`src/rtl/layer3_pkg.sv`:
```
// Shared constants and FSM state type for the layer-3 bottleneck weight path.
// Both the streamer and its benches use these default segment sizes.
package layer3_pkg;

    localparam int L3_DATA_WIDTH = 32;
    localparam int L3_CNT_WIDTH  = 20;

    localparam int L3_COUNT1 = 131072;  // conv1 1x1 512->256
    localparam int L3_COUNT2 = 589824;  // conv2 3x3 256->256
    localparam int L3_COUNT3 = 262144;  // conv3 1x1 256->1024
    localparam int L3_COUNT4 = 524288;  // conv4 proj 1x1 512->1024

    typedef enum logic [2:0] {
        S_IDLE,
        S_SEG1,
        S_SEG2,
        S_SEG3,
        S_SEG4,
        S_DONE
    } l3_state_e;

endpackage

```
`src/rtl/layer3_weight_streamer_if.sv`:
```
// Upstream weight-word valid/ready channel feeding the layer-3 streamer.
interface layer3_weight_streamer_if #(
    parameter int DATA_WIDTH = layer3_pkg::L3_DATA_WIDTH
) ();

    logic                  in_valid;
    logic [DATA_WIDTH-1:0] in_data;
    logic                  in_ready;

    modport master (output in_valid, output in_data, input  in_ready);
    modport slave  (input  in_valid, input  in_data, output in_ready);

endinterface

```
`src/rtl/weight_seg_counter.sv`:
```
// Up-counter with clear/enable and a terminal-count flag against a runtime limit.
module weight_seg_counter #(
    parameter int CNT_WIDTH = 20
) (
    input  logic                 clk,
    input  logic                 reset,
    input  logic                 clr,
    input  logic                 en,
    input  logic [CNT_WIDTH-1:0] limit,
    output logic [CNT_WIDTH-1:0] count,
    output logic                 tc
);

    logic [CNT_WIDTH-1:0] cnt_q, cnt_d;

    always_comb begin
        cnt_d = cnt_q;
        if (clr)
            cnt_d = '0;
        else if (en)
            cnt_d = cnt_q + 1'b1;
    end

    always_ff @(posedge clk) begin
        if (reset)
            cnt_q <= '0;
        else
            cnt_q <= cnt_d;
    end

    assign count = cnt_q;
    // tc marks the position whose accept completes the segment
    assign tc    = (cnt_q == limit - 1'b1);

endmodule

```
`src/rtl/layer3_weight_streamer.sv`:
```
// Routes one upstream weight stream into the four layer-3 conv weight ports in segment order.
// Optional per-segment checksum is built only when WEIGHT_CHECKSUM_EN is defined.
module layer3_weight_streamer
    import layer3_pkg::*;
#(
    parameter int DATA_WIDTH = L3_DATA_WIDTH,
    parameter int CNT_WIDTH  = L3_CNT_WIDTH,
    parameter int COUNT1     = L3_COUNT1,
    parameter int COUNT2     = L3_COUNT2,
    parameter int COUNT3     = L3_COUNT3,
    parameter int COUNT4     = L3_COUNT4
) (
    input  logic                            clk,
    input  logic                            reset,
    input  logic                            start,
    input  logic                            abort,
    layer3_weight_streamer_if.slave         up,
    output logic                            valid_weight_out1,
    output logic                            valid_weight_out2,
    output logic                            valid_weight_out3,
    output logic                            valid_weight_out4,
    output logic [DATA_WIDTH-1:0]           weight_out1,
    output logic [DATA_WIDTH-1:0]           weight_out2,
    output logic [DATA_WIDTH-1:0]           weight_out3,
    output logic [DATA_WIDTH-1:0]           weight_out4,
    output logic                            busy,
    output logic                            done,
    output logic [DATA_WIDTH-1:0]           checksum
);

    if (COUNT1 <= 0 || COUNT2 <= 0 || COUNT3 <= 0 || COUNT4 <= 0) begin : g_bad_count
        $error("layer3_weight_streamer: every COUNTn must be non-zero");
    end
    if (longint'(COUNT1) >= (longint'(1) << CNT_WIDTH) || longint'(COUNT2) >= (longint'(1) << CNT_WIDTH) ||
        longint'(COUNT3) >= (longint'(1) << CNT_WIDTH) || longint'(COUNT4) >= (longint'(1) << CNT_WIDTH))
    begin : g_bad_width
        $error("layer3_weight_streamer: CNT_WIDTH too small for COUNTn");
    end

    l3_state_e state_q, state_d;
    logic [3:0]                 vld_q, vld_d;
    logic [3:0][DATA_WIDTH-1:0] wt_q, wt_d;
    logic                       done_q, done_d;

    logic                 in_seg, accept, start_go, seg_last;
    logic [1:0]           seg_idx;
    logic [CNT_WIDTH-1:0] limit, cnt;
    logic                 cnt_tc;

    assign in_seg   = (state_q == S_SEG1) || (state_q == S_SEG2) ||
                      (state_q == S_SEG3) || (state_q == S_SEG4);
    assign accept   = up.in_valid && in_seg;
    assign seg_last = accept && cnt_tc;

    always_comb begin
        seg_idx = 2'd0;
        limit   = CNT_WIDTH'(COUNT1);
        unique case (state_q)
            S_SEG2:  begin seg_idx = 2'd1; limit = CNT_WIDTH'(COUNT2); end
            S_SEG3:  begin seg_idx = 2'd2; limit = CNT_WIDTH'(COUNT3); end
            S_SEG4:  begin seg_idx = 2'd3; limit = CNT_WIDTH'(COUNT4); end
            default: begin seg_idx = 2'd0; limit = CNT_WIDTH'(COUNT1); end
        endcase
    end

    always_comb begin
        state_d  = state_q;
        start_go = 1'b0;
        unique case (state_q)
            S_IDLE: if (start) begin state_d = S_SEG1; start_go = 1'b1; end
            S_SEG1: if (seg_last) state_d = S_SEG2;
            S_SEG2: if (seg_last) state_d = S_SEG3;
            S_SEG3: if (seg_last) state_d = S_SEG4;
            S_SEG4: if (seg_last) state_d = S_DONE;
            S_DONE: state_d = S_IDLE;
            default: state_d = S_IDLE;
        endcase
        if (abort) begin
            state_d  = S_IDLE;
            start_go = 1'b0;
        end
    end

    // An accept in the abort cycle is still emitted downstream
    always_comb begin
        vld_d  = '0;
        wt_d   = wt_q;
        done_d = (state_q == S_DONE) && !abort;
        if (accept) begin
            vld_d[seg_idx] = 1'b1;
            wt_d[seg_idx]  = up.in_data;
        end
    end

    always_ff @(posedge clk) begin
        if (reset) begin
            state_q <= S_IDLE;
            vld_q   <= '0;
            wt_q    <= '0;
            done_q  <= 1'b0;
        end else begin
            state_q <= state_d;
            vld_q   <= vld_d;
            wt_q    <= wt_d;
            done_q  <= done_d;
        end
    end

    weight_seg_counter #(.CNT_WIDTH(CNT_WIDTH)) u_cnt (
        .clk   (clk),
        .reset (reset),
        .clr   (start_go || abort || seg_last),
        .en    (accept),
        .limit (limit),
        .count (cnt),
        .tc    (cnt_tc)
    );

`ifdef WEIGHT_CHECKSUM_EN
    logic [DATA_WIDTH-1:0] cks_q, cks_d;
    logic                  seg_end_q, seg_end_d;

    // The completed sum is shown for one cycle, then the next segment starts from zero
    always_comb begin
        cks_d     = seg_end_q ? '0 : cks_q;
        if (accept)
            cks_d = cks_d + up.in_data;
        if (abort || start_go)
            cks_d = '0;
        seg_end_d = seg_last && !abort;
    end

    always_ff @(posedge clk) begin
        if (reset) begin
            cks_q     <= '0;
            seg_end_q <= 1'b0;
        end else begin
            cks_q     <= cks_d;
            seg_end_q <= seg_end_d;
        end
    end

    assign checksum = cks_q;
`else
    assign checksum = '0;
`endif

    assign up.in_ready       = in_seg;
    assign busy              = in_seg;
    assign done              = done_q;
    assign valid_weight_out1 = vld_q[0];
    assign valid_weight_out2 = vld_q[1];
    assign valid_weight_out3 = vld_q[2];
    assign valid_weight_out4 = vld_q[3];
    assign weight_out1       = wt_q[0];
    assign weight_out2       = wt_q[1];
    assign weight_out3       = wt_q[2];
    assign weight_out4       = wt_q[3];

    logic unused_cnt;
    assign unused_cnt = ^cnt;

endmodule

```
`src/flat_wrapper.sv`:
```
// flat-port wrapper written by rule: the top's interface ports become plain ports
module layer3_weight_streamer_flat import layer3_pkg::*;
#(
    parameter int DATA_WIDTH = L3_DATA_WIDTH,
    parameter int CNT_WIDTH  = L3_CNT_WIDTH,
    parameter int COUNT1     = L3_COUNT1,
    parameter int COUNT2     = L3_COUNT2,
    parameter int COUNT3     = L3_COUNT3,
    parameter int COUNT4     = L3_COUNT4
)
  (clk, reset, start, abort, valid_weight_out1, valid_weight_out2, valid_weight_out3, valid_weight_out4, weight_out1, weight_out2, weight_out3, weight_out4, busy, done, checksum, up_in_valid, up_in_data, up_in_ready);
  layer3_weight_streamer_if #(.DATA_WIDTH(DATA_WIDTH)) up_i ();
  input  logic clk;
  input  logic reset;
  input  logic start;
  input  logic abort;
  output logic valid_weight_out1;
  output logic valid_weight_out2;
  output logic valid_weight_out3;
  output logic valid_weight_out4;
  output logic [DATA_WIDTH-1:0] weight_out1;
  output logic [DATA_WIDTH-1:0] weight_out2;
  output logic [DATA_WIDTH-1:0] weight_out3;
  output logic [DATA_WIDTH-1:0] weight_out4;
  output logic busy;
  output logic done;
  output logic [DATA_WIDTH-1:0] checksum;
  input wire logic [$bits(up_i.in_valid)-1:0] up_in_valid;
  input wire logic [$bits(up_i.in_data)-1:0] up_in_data;
  output wire logic [$bits(up_i.in_ready)-1:0] up_in_ready;
  assign up_i.in_valid = up_in_valid;
  assign up_i.in_data = up_in_data;
  assign up_in_ready = up_i.in_ready;
  layer3_weight_streamer #(.DATA_WIDTH(DATA_WIDTH), .CNT_WIDTH(CNT_WIDTH), .COUNT1(COUNT1), .COUNT2(COUNT2), .COUNT3(COUNT3), .COUNT4(COUNT4)) u_core (.clk(clk), .reset(reset), .start(start), .abort(abort), .up(up_i), .valid_weight_out1(valid_weight_out1), .valid_weight_out2(valid_weight_out2), .valid_weight_out3(valid_weight_out3), .valid_weight_out4(valid_weight_out4), .weight_out1(weight_out1), .weight_out2(weight_out2), .weight_out3(weight_out3), .weight_out4(weight_out4), .busy(busy), .done(done), .checksum(checksum));
endmodule
```
`config.mk`:
```
export PLATFORM = ihp-sg13g2
export DESIGN_NAME = layer3_weight_streamer_flat
export DESIGN_NICKNAME = d
export VERILOG_FILES = /design/src/rtl/layer3_pkg.sv /design/src/rtl/layer3_weight_streamer_if.sv /design/src/rtl/weight_seg_counter.sv /design/src/rtl/layer3_weight_streamer.sv /design/src/flat_wrapper.sv
export SDC_FILE = /design/constraint.sdc
export NUM_CORES = 1
export LEC_CHECK = 0
export BUFFER_PORTS_ARGS = -buffer_cell sg13g2_buf_2
export CAP_MARGIN = 20
export CORE_UTILIZATION = 40
export CTS_BUF_LIST = sg13g2_buf_2 sg13g2_buf_4 sg13g2_buf_8
export CTS_CLUSTER_DIAMETER = 50
export DETAILED_ROUTE_END_ITERATION = 12
export PLACE_DENSITY = 0.72
export SYNTH_ARGS = -nofsm -noshare
export SYNTH_HDL_FRONTEND = slang
export SYNTH_SLANG_ARGS = --single-unit
```
`constraint.sdc`:
```
create_clock -name clk -period 1.4 [get_ports clk]
set_input_delay 0.07 -clock clk [delete_from_list [all_inputs] [get_ports clk]]
set_output_delay 0.07 -clock clk [all_outputs]
set_load 0.01 [all_outputs]
```
`ihp-sg13g2_excerpts/config.mk`:
```
# Some lines of ihp-sg13g2/config.mk
# The design's config.mk overrides what is set with ?=.
export DONT_USE_CELLS += \
sg13g2_lgcp_1 \
sg13g2_sighold \
sg13g2_slgcp_1 \
sg13g2_dfrbp_2
export IO_PLACER_V ?= Metal2
export IO_PLACER_H ?= Metal3
export MIN_ROUTING_LAYER    ?= Metal2
export MAX_ROUTING_LAYER    ?= Metal5
```
`ihp-sg13g2_excerpts/tech.lef`:
```
# Some lines of ihp-sg13g2/lef/sg13g2_tech.lef
LAYER Metal1
  TYPE ROUTING ;
  DIRECTION HORIZONTAL ;
  PITCH 0.42 ;
  WIDTH 0.16 ;
END Metal1
LAYER Metal2
  TYPE ROUTING ;
  DIRECTION VERTICAL ;
  PITCH 0.48 ;
  WIDTH 0.20 ;
END Metal2
LAYER Metal3
  TYPE ROUTING ;
  DIRECTION HORIZONTAL ;
  PITCH 0.42 ;
  WIDTH 0.20 ;
END Metal3
LAYER Metal4
  TYPE ROUTING ;
  DIRECTION VERTICAL ;
  PITCH 0.48 ;
  WIDTH 0.20 ;
END Metal4
LAYER Metal5
  TYPE ROUTING ;
  DIRECTION HORIZONTAL ;
  PITCH 0.42 ;
  WIDTH 0.20 ;
END Metal5
# Some lines of ihp-sg13g2/lef/sg13g2_stdcell.lef
SITE CoreSite
  CLASS CORE ;
  SIZE 0.48 BY 3.78 ;
END CoreSite
```
`ihp-sg13g2_excerpts/setRC.tcl`:
```
# Some lines of ihp-sg13g2/setRC.tcl
# Resistance in kohm and capacitance in pF, per um of wire. Final timing uses extracted values instead.
set_layer_rc -layer Metal2 -resistance 2.53519E-03 -capacitance 1.69121E-04
set_layer_rc -layer Metal3 -resistance 1.54329E-03 -capacitance 1.82832E-04
set_layer_rc -layer Metal4 -resistance 6.31424E-04 -capacitance 1.66454E-04
set_layer_rc -layer Metal5 -resistance 6.84051E-04 -capacitance 8.57431E-05
set_wire_rc -signal -resistance 2.07259E-03 -capacitance 1.73072E-04
set_wire_rc -clock -resistance 2.48603E-03 -capacitance 1.44812E-04
```
`ihp-sg13g2_excerpts/cells.lib`:
```
/* Parts of the Liberty data used for synthesis and timing (excerpt, values as in the source).
   Cells: for some kinds of gate, the type with the most total area after synthesis (run 1). Some
   cells of the worst setup path after layout (run 1) are included. Delay tables are given for some
   arcs of that path. Other cells, attributes and tables are omitted. */
/* ihp-sg13g2/lib/sg13g2_stdcell_typ_1p20V_25C.lib */
library (sg13g2_stdcell_typ_1p20V_25C) {
  delay_model : table_lookup;
  capacitive_load_unit (1,pf);
  leakage_power_unit : "1pW";
  time_unit : "1ns";
  voltage_unit : "1V";
  nom_temperature : 25;
  nom_voltage : 1.2;
  operating_conditions (sg13g2_stdcell_typ_1p20V_25C) {
    process : 1;
    temperature : 25;
    voltage : 1.2;
  }
  lu_table_template (TIMING_DELAY_7x7ds1) {
    variable_1 : input_net_transition;
    variable_2 : total_output_net_capacitance;
  }
  cell (sg13g2_a21oi_1) {
    area : 9.072;
    cell_leakage_power : 114.477;
    pin (Y) {
      direction : "output";
      function : "!((A1*A2)+B1)";
    }
    pin (A1) {
      direction : "input";
      capacitance : 0.00301392;
    }
    pin (A2) {
      direction : "input";
      capacitance : 0.00304949;
    }
    pin (B1) {
      direction : "input";
      capacitance : 0.00287829;
    }
  }
  cell (sg13g2_and2_1) {
    area : 9.072;
    pin (X) {
      direction : "output";
      function : "(A*B)";
      timing () {
        related_pin : "A";
        timing_sense : positive_unate;
        timing_type : combinational;
        cell_rise (TIMING_DELAY_7x7ds1) {
          index_1 ("0.0186, 0.0966, 0.174, 0.3294, 0.6408, 1.263, 2.5074");
          index_2 ("0.001, 0.0234, 0.039, 0.0648, 0.108, 0.18, 0.3");
          values ( \
            "0.0662975, 0.135082, 0.178785, 0.250414, 0.370133, 0.569514, 0.901405", \
            "0.0984872, 0.168245, 0.211872, 0.283658, 0.403311, 0.603293, 0.934841", \
            "0.119611, 0.190195, 0.234048, 0.305842, 0.425474, 0.624939, 0.957404", \
            "0.149466, 0.222967, 0.266575, 0.337999, 0.457728, 0.657588, 0.989787", \
            "0.189275, 0.270038, 0.31354, 0.384691, 0.503639, 0.703789, 1.03538", \
            "0.24278, 0.336912, 0.380839, 0.4522, 0.570777, 0.769751, 1.10164", \
            "0.314294, 0.430414, 0.478318, 0.550556, 0.670703, 0.870141, 1.2022" \
          );
        }
      }
    }
    pin (A) {
      direction : "input";
      capacitance : 0.00254256;
    }
    pin (B) {
      direction : "input";
      capacitance : 0.00253612;
    }
  }
  cell (sg13g2_buf_1) {
    area : 7.2576;
    cell_leakage_power : 110.317;
    pin (X) {
      direction : "output";
      function : "A";
    }
    pin (A) {
      direction : "input";
      capacitance : 0.00226339;
    }
  }
  cell (sg13g2_buf_2) {
    area : 9.072;
    pin (X) {
      direction : "output";
      function : "A";
      timing () {
        related_pin : "A";
        timing_sense : positive_unate;
        timing_type : combinational;
        cell_rise (TIMING_DELAY_7x7ds1) {
          index_1 ("0.0186, 0.0966, 0.174, 0.3294, 0.6408, 1.263, 2.5074");
          index_2 ("0.001, 0.0468, 0.078, 0.1296, 0.216, 0.36, 0.6");
          values ( \
            "0.0560683, 0.126202, 0.169967, 0.241918, 0.362315, 0.562233, 0.895548", \
            "0.0935084, 0.164723, 0.20844, 0.280341, 0.400506, 0.601202, 0.934418", \
            "0.117733, 0.190429, 0.234213, 0.306203, 0.42641, 0.626761, 0.960431", \
            "0.152792, 0.229717, 0.272788, 0.344359, 0.46425, 0.664215, 0.997503", \
            "0.200937, 0.287749, 0.330368, 0.401223, 0.520785, 0.719891, 1.05289", \
            "0.26609, 0.368462, 0.411913, 0.48229, 0.601108, 0.800279, 1.13212", \
            "0.354724, 0.48041, 0.528316, 0.600564, 0.719995, 0.917843, 1.24889" \
          );
        }
      }
    }
    pin (A) {
      direction : "input";
      capacitance : 0.00261926;
    }
  }
  cell (sg13g2_dfrbpq_1) {
    area : 48.9888;
    cell_leakage_power : 510.516;
    pin (Q) {
      direction : "output";
      function : "IQ";
    }
    pin (CLK) {
      direction : "input";
      capacitance : 0.00276968;
    }
    pin (D) {
      direction : "input";
      capacitance : 0.00141962;
    }
    pin (RESET_B) {
      direction : "input";
      capacitance : 0.00508666;
    }
    ff (IQ,IQN) {
      clear : "RESET_B'";
      clocked_on : "CLK";
      next_state : "D";
    }
  }
  cell (sg13g2_nand2_1) {
    area : 7.2576;
    cell_leakage_power : 81.2456;
    pin (Y) {
      direction : "output";
      function : "!(A*B)";
    }
    pin (A) {
      direction : "input";
      capacitance : 0.00288593;
    }
    pin (B) {
      direction : "input";
      capacitance : 0.00297812;
    }
  }
  cell (sg13g2_or4_1) {
    area : 14.5152;
    pin (X) {
      direction : "output";
      function : "(A+B+C+D)";
      timing () {
        related_pin : "B";
        timing_sense : positive_unate;
        timing_type : combinational;
        cell_fall (TIMING_DELAY_7x7ds1) {
          index_1 ("0.0186, 0.0966, 0.174, 0.3294, 0.6408, 1.263, 2.5074");
          index_2 ("0.001, 0.0234, 0.039, 0.0648, 0.108, 0.18, 0.3");
          values ( \
            "0.181325, 0.268258, 0.309495, 0.371542, 0.469797, 0.630878, 0.897487", \
            "0.207851, 0.294941, 0.336359, 0.39829, 0.496781, 0.65741, 0.924235", \
            "0.227657, 0.315357, 0.35701, 0.419156, 0.517663, 0.678368, 0.945088", \
            "0.258387, 0.349032, 0.391333, 0.45422, 0.553224, 0.714335, 0.981001", \
            "0.302247, 0.398725, 0.442148, 0.507058, 0.606433, 0.768389, 1.03559", \
            "0.357029, 0.466293, 0.512459, 0.57855, 0.680087, 0.842298, 1.10993", \
            "0.432133, 0.563084, 0.615348, 0.686853, 0.790873, 0.955316, 1.22272" \
          );
        }
      }
    }
    pin (A) {
      direction : "input";
      capacitance : 0.00258785;
    }
    pin (B) {
      direction : "input";
      capacitance : 0.00249715;
    }
    pin (C) {
      direction : "input";
      capacitance : 0.00246439;
    }
    pin (D) {
      direction : "input";
      capacitance : 0.00238229;
    }
  }
  cell (sg13g2_xor2_1) {
    area : 14.5152;
    cell_leakage_power : 184.817;
    pin (X) {
      direction : "output";
      function : "(A^B)";
    }
    pin (A) {
      direction : "input";
      capacitance : 0.00574527;
    }
    pin (B) {
      direction : "input";
      capacitance : 0.00513561;
    }
  }
}
```
* The excerpt's cells in the synthesized netlist (run 1)
** Cells by type
- dfrbpq_1 :: number 156, area of all instances 7642.3 sq um
- nand2_1 :: number 266, area of all instances 1930.5 sq um
- a21oi_1 :: number 132, area of all instances 1197.5 sq um
- buf_1 :: number 85, area of all instances 616.9 sq um
- xor2_1 :: number 13, area of all instances 188.7 sq um
- and2_1 :: number 5, area of all instances 45.4 sq um
- or4_1 :: number 2, area of all instances 29.0 sq um
- other types (26) :: number 94, area of all instances 1007.0 sq um
- all cells :: number 753, area of all instances 12657.2 sq um

* Slew, load and delay along the final worst setup path (run 1)
Extracted parasitics: loads include the wires, and delays are computed at the effective capacitance, not at the whole load.
** Start of the path
- Path type :: reg2reg
- Clock arrival at the launching flip-flop :: 0.3020 ns
** Arc by arc
- dfrbpq_1 :: timing arc CLK -> Q, edge in and out rise -> rise, wire delay to the input 0.0000 ns, slew at the input 0.0254 ns, load 0.0141 pF, cell delay 0.1976 ns, output arrival 0.4997 ns
- and2_1 :: timing arc A -> X, edge in and out rise -> rise, wire delay to the input 0.0001 ns, slew at the input 0.0656 ns, load 0.0173 pF, cell delay 0.1362 ns, output arrival 0.6360 ns
- nand4_1 :: timing arc D -> Y, edge in and out rise -> fall, wire delay to the input 0.0001 ns, slew at the input 0.0811 ns, load 0.0061 pF, cell delay 0.1445 ns, output arrival 0.7806 ns
- or4_1 :: timing arc B -> X, edge in and out fall -> fall, wire delay to the input 0.0000 ns, slew at the input 0.1119 ns, load 0.0088 pF, cell delay 0.2423 ns, output arrival 1.0229 ns
- nor4_2 :: timing arc B -> Y, edge in and out fall -> rise, wire delay to the input 0.0001 ns, slew at the input 0.0592 ns, load 0.0075 pF, cell delay 0.1585 ns, output arrival 1.1815 ns
- buf_2 :: timing arc A -> X, edge in and out rise -> rise, wire delay to the input 0.0000 ns, slew at the input 0.1256 ns, load 0.0189 pF, cell delay 0.1304 ns, output arrival 1.3120 ns
- buf_8 :: timing arc A -> X, edge in and out rise -> rise, wire delay to the input 0.0004 ns, slew at the input 0.0516 ns, load 0.0180 pF, cell delay 0.0785 ns, output arrival 1.3909 ns
- a21o_1 :: timing arc A1 -> X, edge in and out rise -> rise, wire delay to the input 0.0002 ns, slew at the input 0.0237 ns, load 0.0039 pF, cell delay 0.0922 ns, output arrival 1.4832 ns
- and2_1 :: timing arc B -> X, edge in and out rise -> rise, wire delay to the input 0.0000 ns, slew at the input 0.0316 ns, load 0.0022 pF, cell delay 0.0797 ns, output arrival 1.5630 ns
** At the end point
- Data arrival time :: 1.5630 ns
- Required time :: 1.5888 ns
- Slack :: 0.0258 ns

==> metrics, run 1 <==
area grow syn2layout=38.0%; max-fanout violation count=1; Post-Route WL=30800 um; placed inst area=0.0155 mm2; critical path class=reg2reg; leakage=933 nW; yosys warns=1; Avg Cell Area, Syn=16.8 um2; Power Dens Cells=592 mW/mm2; ANT nets after route=0; worst skew pair latency=0.30 ns; Hold Crit Class=in2reg; status=complete, but fails checks; starting DRC count in detailed routing=297; WL per Instance=25.6 um; final std cells w/o fill=1204; VDD IR max=10.6 mV; Vert. Die Dim=213 um; CTS Buf Count=49; CP max-delay cell=or4_1; startpoint types=flop; period utilization=0.982; Cells after Synth=753; row count=46; RSZ-0062 raised after global routing=true; 1st-pass router iterations=4; clk sink count=156; Nets=1239; Arr. time, crit path=1.56 ns; utilization after layout=0.566; placed cell count=1101; fmax=728 MHz; leading area contributor after synthesis=dfrbpq_1; Total GRT Usage=0.0896; Multi-input gate area=0.00431 mm2; cell mode on critical path=and2_1; Pwr Total=10.3 mW; flops & latches, synth=156; fin. max-slew vios=0; Post-DP HPWL=23500 um; Register Area=0.00764 mm2; Internal=8.76 mW; Max-cap violations=0; most frequent cells in the layout=nand2_1, buf_2, tiehi; final hold vios=0; Clock Skew=0.00778 ns; Final setup violation count=0; total grt overflow=0; first-pass GRT wire length=46200 um; element type at the critical path end=flop; CTS Buffer Depth=3; I/O Buffers=171; count of different cell masters after synthesis=33; GR peak layer=Metal2; H-tree levels=5; vias in the first global route=6379; core area=0.0309 mm2; Initial Util=0.410; GRT Metal4 Usage=0.000877; Via Count=6248; largest stage delay on the critical path=0.24 ns; initial antenna violation count=0; io pins=204; tap cells=0; Die Wd=213 um; Sequential Power Share=0.588; Cell Chain, Critical Path=and2_1, nand4_1, or4_1, nor4_2, buf_2, buf_8, a21o_1, and2_1; clock root cell=buf_8; largest net degree at the start of global routing=17; mapped cell area=0.0127 mm2; GP Congestion=0.504; Rel. slew slack=0.912; failing checks=fanout limit; Crit path required time=1.59 ns; vias per cell=5.19; CTS tree=built; Metal2 Track Usage GR=0.229; Tmin final=1.37 ns; leading cell type in the layout, fill and taps excluded=nand2_1; # diodes=0; DRC=0; sw power=1.58 mW; CP max FO=4; clock network fraction of design power=0.379; worst-margin pin slew=0.220 ns; share of layout cells above drive strength 1=0.225; Final Instance Area=0.0175 mm2; clock slew at reported path FFs=0.03 ns; sw frac=0.153; fill count=1700; die area=0.0453 mm2; sequential share of the synthesized area=0.604; dominant cells by area after synthesis=dfrbpq_1, nand2_1, a21oi_1; GRT Metal3 Usage=0.138; power share of the combinational group=0.033; top-area cell type share of the netlist area=0.604
-- cell usage after synthesis (all sizes together) --
library cell  number
or3                1
nor4               3
nand3              5
mux2               2
a221oi             1
tiehi              1
and4               1
nand2b             6
tielo              1
inv                6
nand4              8
nor2              29
nand3b             1
xor2              13
or2                3
nor3               4
o21ai              2
and3               3
or4                2
dfrbpq           156
xnor2              8
a22oi              1
buf               88
nor2b              3
nand2            266
and2               5
a21o               2
a21oi            132
-- routing by layer --
layer / vias to the layer above / routed length [um]
Metal4: 0 / 872
Metal3: 137 / 13200
Metal2: 2867 / 16700
Metal1: 3244 / -
Metal5: - / 0
-- cell type report --
type	count	area share
inverters	6	0.00187
multi-input cells	501	0.247
flip-flops and latches	156	0.438
clock inverters	4	0.00125
repair buffers	300	0.168
tie cells	188	0.0781
clock buffers	49	0.0662
-- per-stage QoR --
| step | TNS, ns | setup slack (ns) | hold slack, ns |
|---|---|---|---|
| after CTS | 0 | 0.0187 | 0.0332 |
| after detailed placement | 0 | 0.0105 | 0.273 |
| after global routing | -1.12 | -0.0682 | 0.0713 |
| after global placement | 0 | 0.0376 | 0.268 |
| after floorplan | 0 | 0.0249 | 0.176 |
| final | 0 | 0.0258 | 0.0780 |
-- state kept, by name, summed over array words and instances (netlist names) --
signal / count
u_core.vld_q: 4
u_core.weight_out2: 32
u_core.weight_out4: 32
u_core.state_q: 3
u_core.weight_out1: 32
u_core.weight_out3: 32
u_core.u_cnt.count: 20
u_core.done: 1
-- worst paths after layout --
check	start	endpoint	slack, ns	depth (start not counted)
worst min register to register	u_core.weight_out2[26]$_SDFFE_PP0P_	u_core.weight_out2[26]$_SDFFE_PP0P_	0.30	2
worst max register to register	u_core.u_cnt.count[1]$_SDFFE_PP0P_	u_core.state_q[2]$_SDFFE_PP0P_	0.03	8
worst min-delay path	start	u_core.state_q[0]$_SDFFE_PP0P_	0.08	4
worst max-delay path	u_core.u_cnt.count[1]$_SDFFE_PP0P_	u_core.state_q[2]$_SDFFE_PP0P_	0.03	8
-- critical path, delay by kind of cell (launching register included) --
| family | cells | cell delay [ns] |
|---|---|---|
| buf+inv | 2 | 0.21 |
| simple gates | 5 | 0.76 |
| flops | 1 | 0.20 |
| compound gates | 1 | 0.09 |
-- power by group through the flow --
stage	Clock, mW	Combinational (mW)	Sequential [mW]
final	3.92	0.343	6.08
after global routing	4.16	0.382	6.08
after CTS	3.96	0.313	6.08
after detailed placement	0	0.254	6.13
after global placement	0	0.252	6.13
after floorplan	0	0.154	6.13
-- what timing repair did --
action                     4_1_cts  5_1_grt
hold endpoints to repair       130        0
gates cloned                     0        0
pin swaps                        0       17
gates resized for setup          1       23
setup buffers                    0       16
hold buffers                    34        0
setup endpoints to repair        1      106
-- cells by family after synthesis --
group | synth area share
flops | 0.604
simple gates | 0.209
mux | 0.00287
compound gates | 0.100
xor+xnor | 0.0241
other cells | 0.00115
buf+inv | 0.0586
No activity file was read; power rests on OpenSTA's default activity.
==> inputs of run 2 (changes only) <==
CORE_UTILIZATION = 49   (was 40)
PLACE_DENSITY = 0.85   (was 0.72)
==> run 2 against run 1 <==
The flow still finishes with violations (fanout limit). Die area is 15% lower. Power hardly changed. Cell area fell by 0.45%. Global-route usage increased by 1.4 points. First-iteration DRC count shrank 0.67%. Cell count fell by 0.50%. Critical endpoint is now u_core.state_q[0]$_SDFFE_PP0P_. Largest cell class unchanged. Largest power group unchanged. Highest routed layer is now Metal5.
==> metrics, run 2 (same netlist as run 1, synthesis figures left out) <==
Sequential Power Share=0.587; sw frac=0.154; Vert. Die Dim=196 um; Internal=8.75 mW; clk sink count=156; CTS Buffer Depth=3; clock root cell=buf_8; startpoint types=flop; io pins=204; GP Congestion=0.553; worst-margin pin slew=0.234 ns; Crit path required time=1.58 ns; largest net degree at the start of global routing=17; Hold Crit Class=in2reg; Die Wd=196 um; DRC=0; row count=42; leakage=616 nW; tap cells=0; WL per Instance=24.9 um; Worst setup startpoint=u_core.state_q[0]$_SDFFE_PP0P_; reg2reg start=u_core.state_q[0]$_SDFFE_PP0P_; failing checks=fanout limit; critical path class=reg2reg; share of layout cells above drive strength 1=0.220; Total GRT Usage=0.103; placed inst area=0.0156 mm2; starting DRC count in detailed routing=295; length of routed Metal3 wiring=12500 um; Fin Setup TNS=0 ns; most frequent cells in the layout=nand2_1, buf_2, tiehi; leading cell type in the layout, fill and taps excluded=nand2_1; 1st-pass router iterations=4; top layer in use=Metal5; ANT nets after route=0; Reg2Reg Setup Slack=0.02 ns; final hold vios=0; Final setup violation count=0; sw power=1.59 mW; area grow syn2layout=37.4%; clock network fraction of design power=0.381; R2R depth=7; Tmin final=1.38 ns; largest stage delay on the critical path=0.25 ns; Clock Skew=0.00629 ns; VDD IR max=11.4 mV; Via Count=6134; core area=0.0255 mm2; power share of the combinational group=0.032; total grt overflow=0; CP max-delay cell=or4_1; vias in the first global route=6409; Arr. time, crit path=1.56 ns; status=complete, but fails checks; die area=0.0383 mm2; initial antenna violation count=0; Setup crit end=u_core.state_q[0]$_SDFFE_PP0P_; element type at the critical path end=flop; Nets=1233; period utilization=0.982; max-fanout violation count=1; CTS Buf Count=49; H-tree levels=5; I/O Buffers=171; fmax=727 MHz; Initial Util=0.497; RR Endpoint=u_core.state_q[0]$_SDFFE_PP0P_; Post-Route WL=29900 um; Cell Chain, Critical Path=o21ai_1, nand4_1, or4_1, nor4_2, buf_2, mux2_1, a21oi_1; Power Dens Cells=595 mW/mm2; # diodes=0; RSZ-0062 raised after global routing=true; first-pass GRT wire length=45700 um; Final Instance Area=0.0174 mm2; Metal4 Routed Length=773 um; fin. max-slew vios=0; clock slew at reported path FFs=0.03 ns; Max-cap violations=0; Post-DP HPWL=22500 um; worst skew pair latency=0.30 ns; CTS tree=built; Rel. slew slack=0.907; vias per cell=5.12; detailed-routing wirelength on Metal2=16600 um; CP max FO=6
[run 2: area by class of cell]
type | instances | area [um2]
clock buffer | 49 | 1160
clock inverter | 4 | 21.8
fill | 1195 | 8070
inverter | 6 | 32.7
multi-input combinational | 501 | 4290
sequential | 156 | 7640
tie | 188 | 1360
timing repair buffer | 294 | 2870
[run 2: per-layer routing]
layer   GRT usage  vias to the layer above
Metal4    0.00429                        2
Metal5          0                        -
Metal3      0.155                      113
Metal2      0.268                     2780
Metal1          -                     3239
[run 2: power groups by stage]
stage          logic [mW]  registers [mW]  clock network [mW]
5_1_grt             0.364            6.07                4.16
3_3_place_gp        0.252            6.12                   0
4_1_cts             0.310            6.08                3.96
6_report            0.329            6.08                3.94
3_5_place_dp        0.254            6.13                   0
2_1_floorplan       0.154            6.13                   0
[run 2: critical path, delay by kind of cell, from the launching register on]
kind                   cells  cell delay (ns)
muxes                      1             0.18
AOI/OAI and AO/OA          2             0.19
buffers and inverters      1             0.14
DFF                        1             0.21
and+or+nand+nor            3             0.53
[run 2: worst min-delay path by stage]
stage,start,end,cells after the start
2_1_floorplan,up_in_data[0],u_core.weight_out1[0]$_SDFFE_PP0P_,2
3_3_place_gp,up_in_data[18],u_core.weight_out4[18]$_SDFFE_PP0P_,3
3_5_place_dp,up_in_data[18],u_core.weight_out4[18]$_SDFFE_PP0P_,3
4_1_cts,abort,u_core.u_cnt.count[11]$_SDFFE_PP0P_,4
5_1_grt,start,u_core.state_q[0]$_SDFFE_PP0P_,4
6_report,abort,u_core.u_cnt.count[15]$_SDFFE_PP0P_,4
[run 2: stage by stage]
step           hold WS, ns   util  setup slack, ns  instances  power, mW
4_1_cts             0.0174  0.680           0.0178       1193       10.3
5_1_grt             0.0312  0.683          -0.0431       1198       10.6
3_5_place_dp         0.267  0.612         -0.00973       1107       6.38
2_1_floorplan        0.176      -           0.0249        939       6.28
6_report            0.0343  0.683           0.0250       1198       10.3
3_3_place_gp         0.261  0.612           0.0757       1107       6.38
[run 2: repair_timing]
item,CTS,global route
setup buffers,1,5
endpoints found under the hold margin,125,0
resized for setup,3,11
hold buffers,32,0
pin swaps,1,6
setup endpoints to repair,2,59
==> inputs of run 3 (changes only) <==
==> constraint.sdc (replaced) <==
create_clock -name clk -period 1.4 [get_ports clk]
set_input_delay 0.28 -clock clk [delete_from_list [all_inputs] [get_ports clk]]
set_output_delay 0.28 -clock clk [all_outputs]
set_load 0.01 [all_outputs]
==> run 3 against run 2 <==
Flip-flop and latch count stayed put. Clock power hardly changed. Sequential power hardly changed. Non-clock buffer count is 37 lower. Global-route usage is 0.41 points lower. Hold slack better by 0.14 ns. Count of clock-buffer cells in the layout stayed put. First-iteration DRC count is 28% higher. Cell area is 3.4% lower. Clock skew hardly changed. Maximum frequency is 2.0% higher. Largest power group unchanged. Largest cell class unchanged. Critical path depth stayed put. The run still ends with fanout limit unresolved.
==> metrics, run 3 (same netlist as run 1, synthesis figures left out) <==
first-pass GRT wire length=43900 um; most frequent cells in the layout=nand2_1, buf_2, tiehi; CP max FO=5; setup slack at placement=0.0329 ns; sw power=1.55 mW; row count=42; worst skew pair latency=0.30 ns; clock root cell=buf_8; WL per Instance=24.3 um; PnR worst setup slack=0.0513 ns; element type at the critical path end=flop; die area=0.0383 mm2; vias in the first global route=6204; CTS Buf Count=49; Max-cap violations=0; Post-Route WL=28200 um; vias per cell=5.16; tap cells=0; CP delay by family, top=simple AND/OR/NAND/NOR gates; Final setup violation count=0; leakage=636 nW; Clock Skew=0.00596 ns; utilization after layout=0.660; startpoint types=flop; GP Congestion=0.550; critical path class=reg2reg; Internal=8.70 mW; clk sink count=156; failing checks=fanout limit; Crit path required time=1.57 ns; starting DRC count in detailed routing=378; largest stage delay on the critical path=0.21 ns; Die Wd=196 um; Power Dens Cells=611 mW/mm2; period utilization=0.963; fin. max-slew vios=0; largest net degree at the start of global routing=17; clock network fraction of design power=0.381; # diodes=0; Initial Util=0.497; worst-margin pin slew=0.320 ns; io pins=204; I/O Buffers=171; Post-DP HPWL=22400 um; share of layout cells above drive strength 1=0.230; initial antenna violation count=0; fmax=741 MHz; core area=0.0255 mm2; Vert. Die Dim=196 um; Nets=1196; Via Count=5988; status=complete, but fails checks; sw frac=0.151; Rel. slew slack=0.872; Arr. time, crit path=1.52 ns; final hold vios=0; H-tree levels=5; Tmin final=1.35 ns; Sequential Power Share=0.592; max-fanout violation count=1; Cell Chain, Critical Path=nand4_1, or2_1, or4_1, nor4_2, buf_2, mux2_1, a21oi_2; Critical path buffers and inverters=1; Total GRT Usage=0.0994; power share of the combinational group=0.027; ANT nets after route=0; VDD IR max=10.5 mV; DRC=0; 1st-pass router iterations=5; area grow syn2layout=32.7%; clock slew at reported path FFs=0.03 ns; CP max-delay cell=dfrbpq_1; total grt overflow=0; CTS tree=built; CTS Buffer Depth=3; leading cell type in the layout, fill and taps excluded=nand2_1; Hold Crit Class=in2reg
==> run 3: worst min-delay path, cell delays in order <==
cell and delay, ns:
buf_2 0.08, nand2_1 0.04, a21oi_1 0.05
==> run 3: timing repair <==
| item | CTS | global route |
|---|---|---|
| endpoints found under the setup margin | 0 | 37 |
| setup buffers | 0 | 0 |
| gates resized for setup | 0 | 11 |
| hold buffers | 0 | 0 |
==> run 3: power by group through the flow <==
stage,registers [mW],logic [mW],clock network [mW]
floorplan,6.13,0.154,0
global placement,6.12,0.255,0
detailed placement,6.12,0.257,0
CTS,6.07,0.258,3.94
global route,6.07,0.308,4.14
finish,6.08,0.273,3.91
==> run 3: final timing paths <==
| kind | depth (start not counted) | startpoint | slack, ns | to |
|---|---|---|---|---|
| setup reg to reg | 7 | u_core.u_cnt.count[7]$_SDFFE_PP0P_ | 0.05 | u_core.state_q[0]$_SDFFE_PP0P_ |
| hold reg to reg | 2 | u_core.weight_out4[26]$_SDFFE_PP0P_ | 0.30 | u_core.weight_out4[26]$_SDFFE_PP0P_ |
| setup / recovery | 7 | u_core.u_cnt.count[7]$_SDFFE_PP0P_ | 0.05 | u_core.state_q[0]$_SDFFE_PP0P_ |
| hold / removal | 3 | up_in_data[25] | 0.18 | u_core.weight_out2[25]$_SDFFE_PP0P_ |
==> run 3: cell type report <==
cell class	instances	area, um2
fillers	1255	8660
flip-flops and latches	156	7640
multi-input cells	501	4300
repair buffers	257	2270
tie cells	188	1360
clock buffers	49	1160
inverters	6	32.7
clock inverters	4	21.8
==> run 3: layer usage <==
layer | GRT usage | routed length, um
Metal4 | 0.00255 | 771
Metal2 | 0.256 | 15300
Metal3 | 0.151 | 12100
Metal5 | 0 | 0
==> run 3: per-stage QoR <==
stage / instance area, um2 / TNS (ns) / power [mW] / instances / hold slack, ns
6_report: 16800 / 0 / 10.3 / 1161 / 0.178
5_1_grt: 16800 / -0.00227 / 10.5 / 1161 / 0.154
4_1_cts: 16700 / 0 / 10.3 / 1161 / 0.155
3_5_place_dp: 15600 / 0 / 6.38 / 1108 / 0.290
3_3_place_gp: 15600 / 0 / 6.38 / 1108 / 0.284
2_1_floorplan: 14000 / 0 / 6.28 / 939 / 0.299
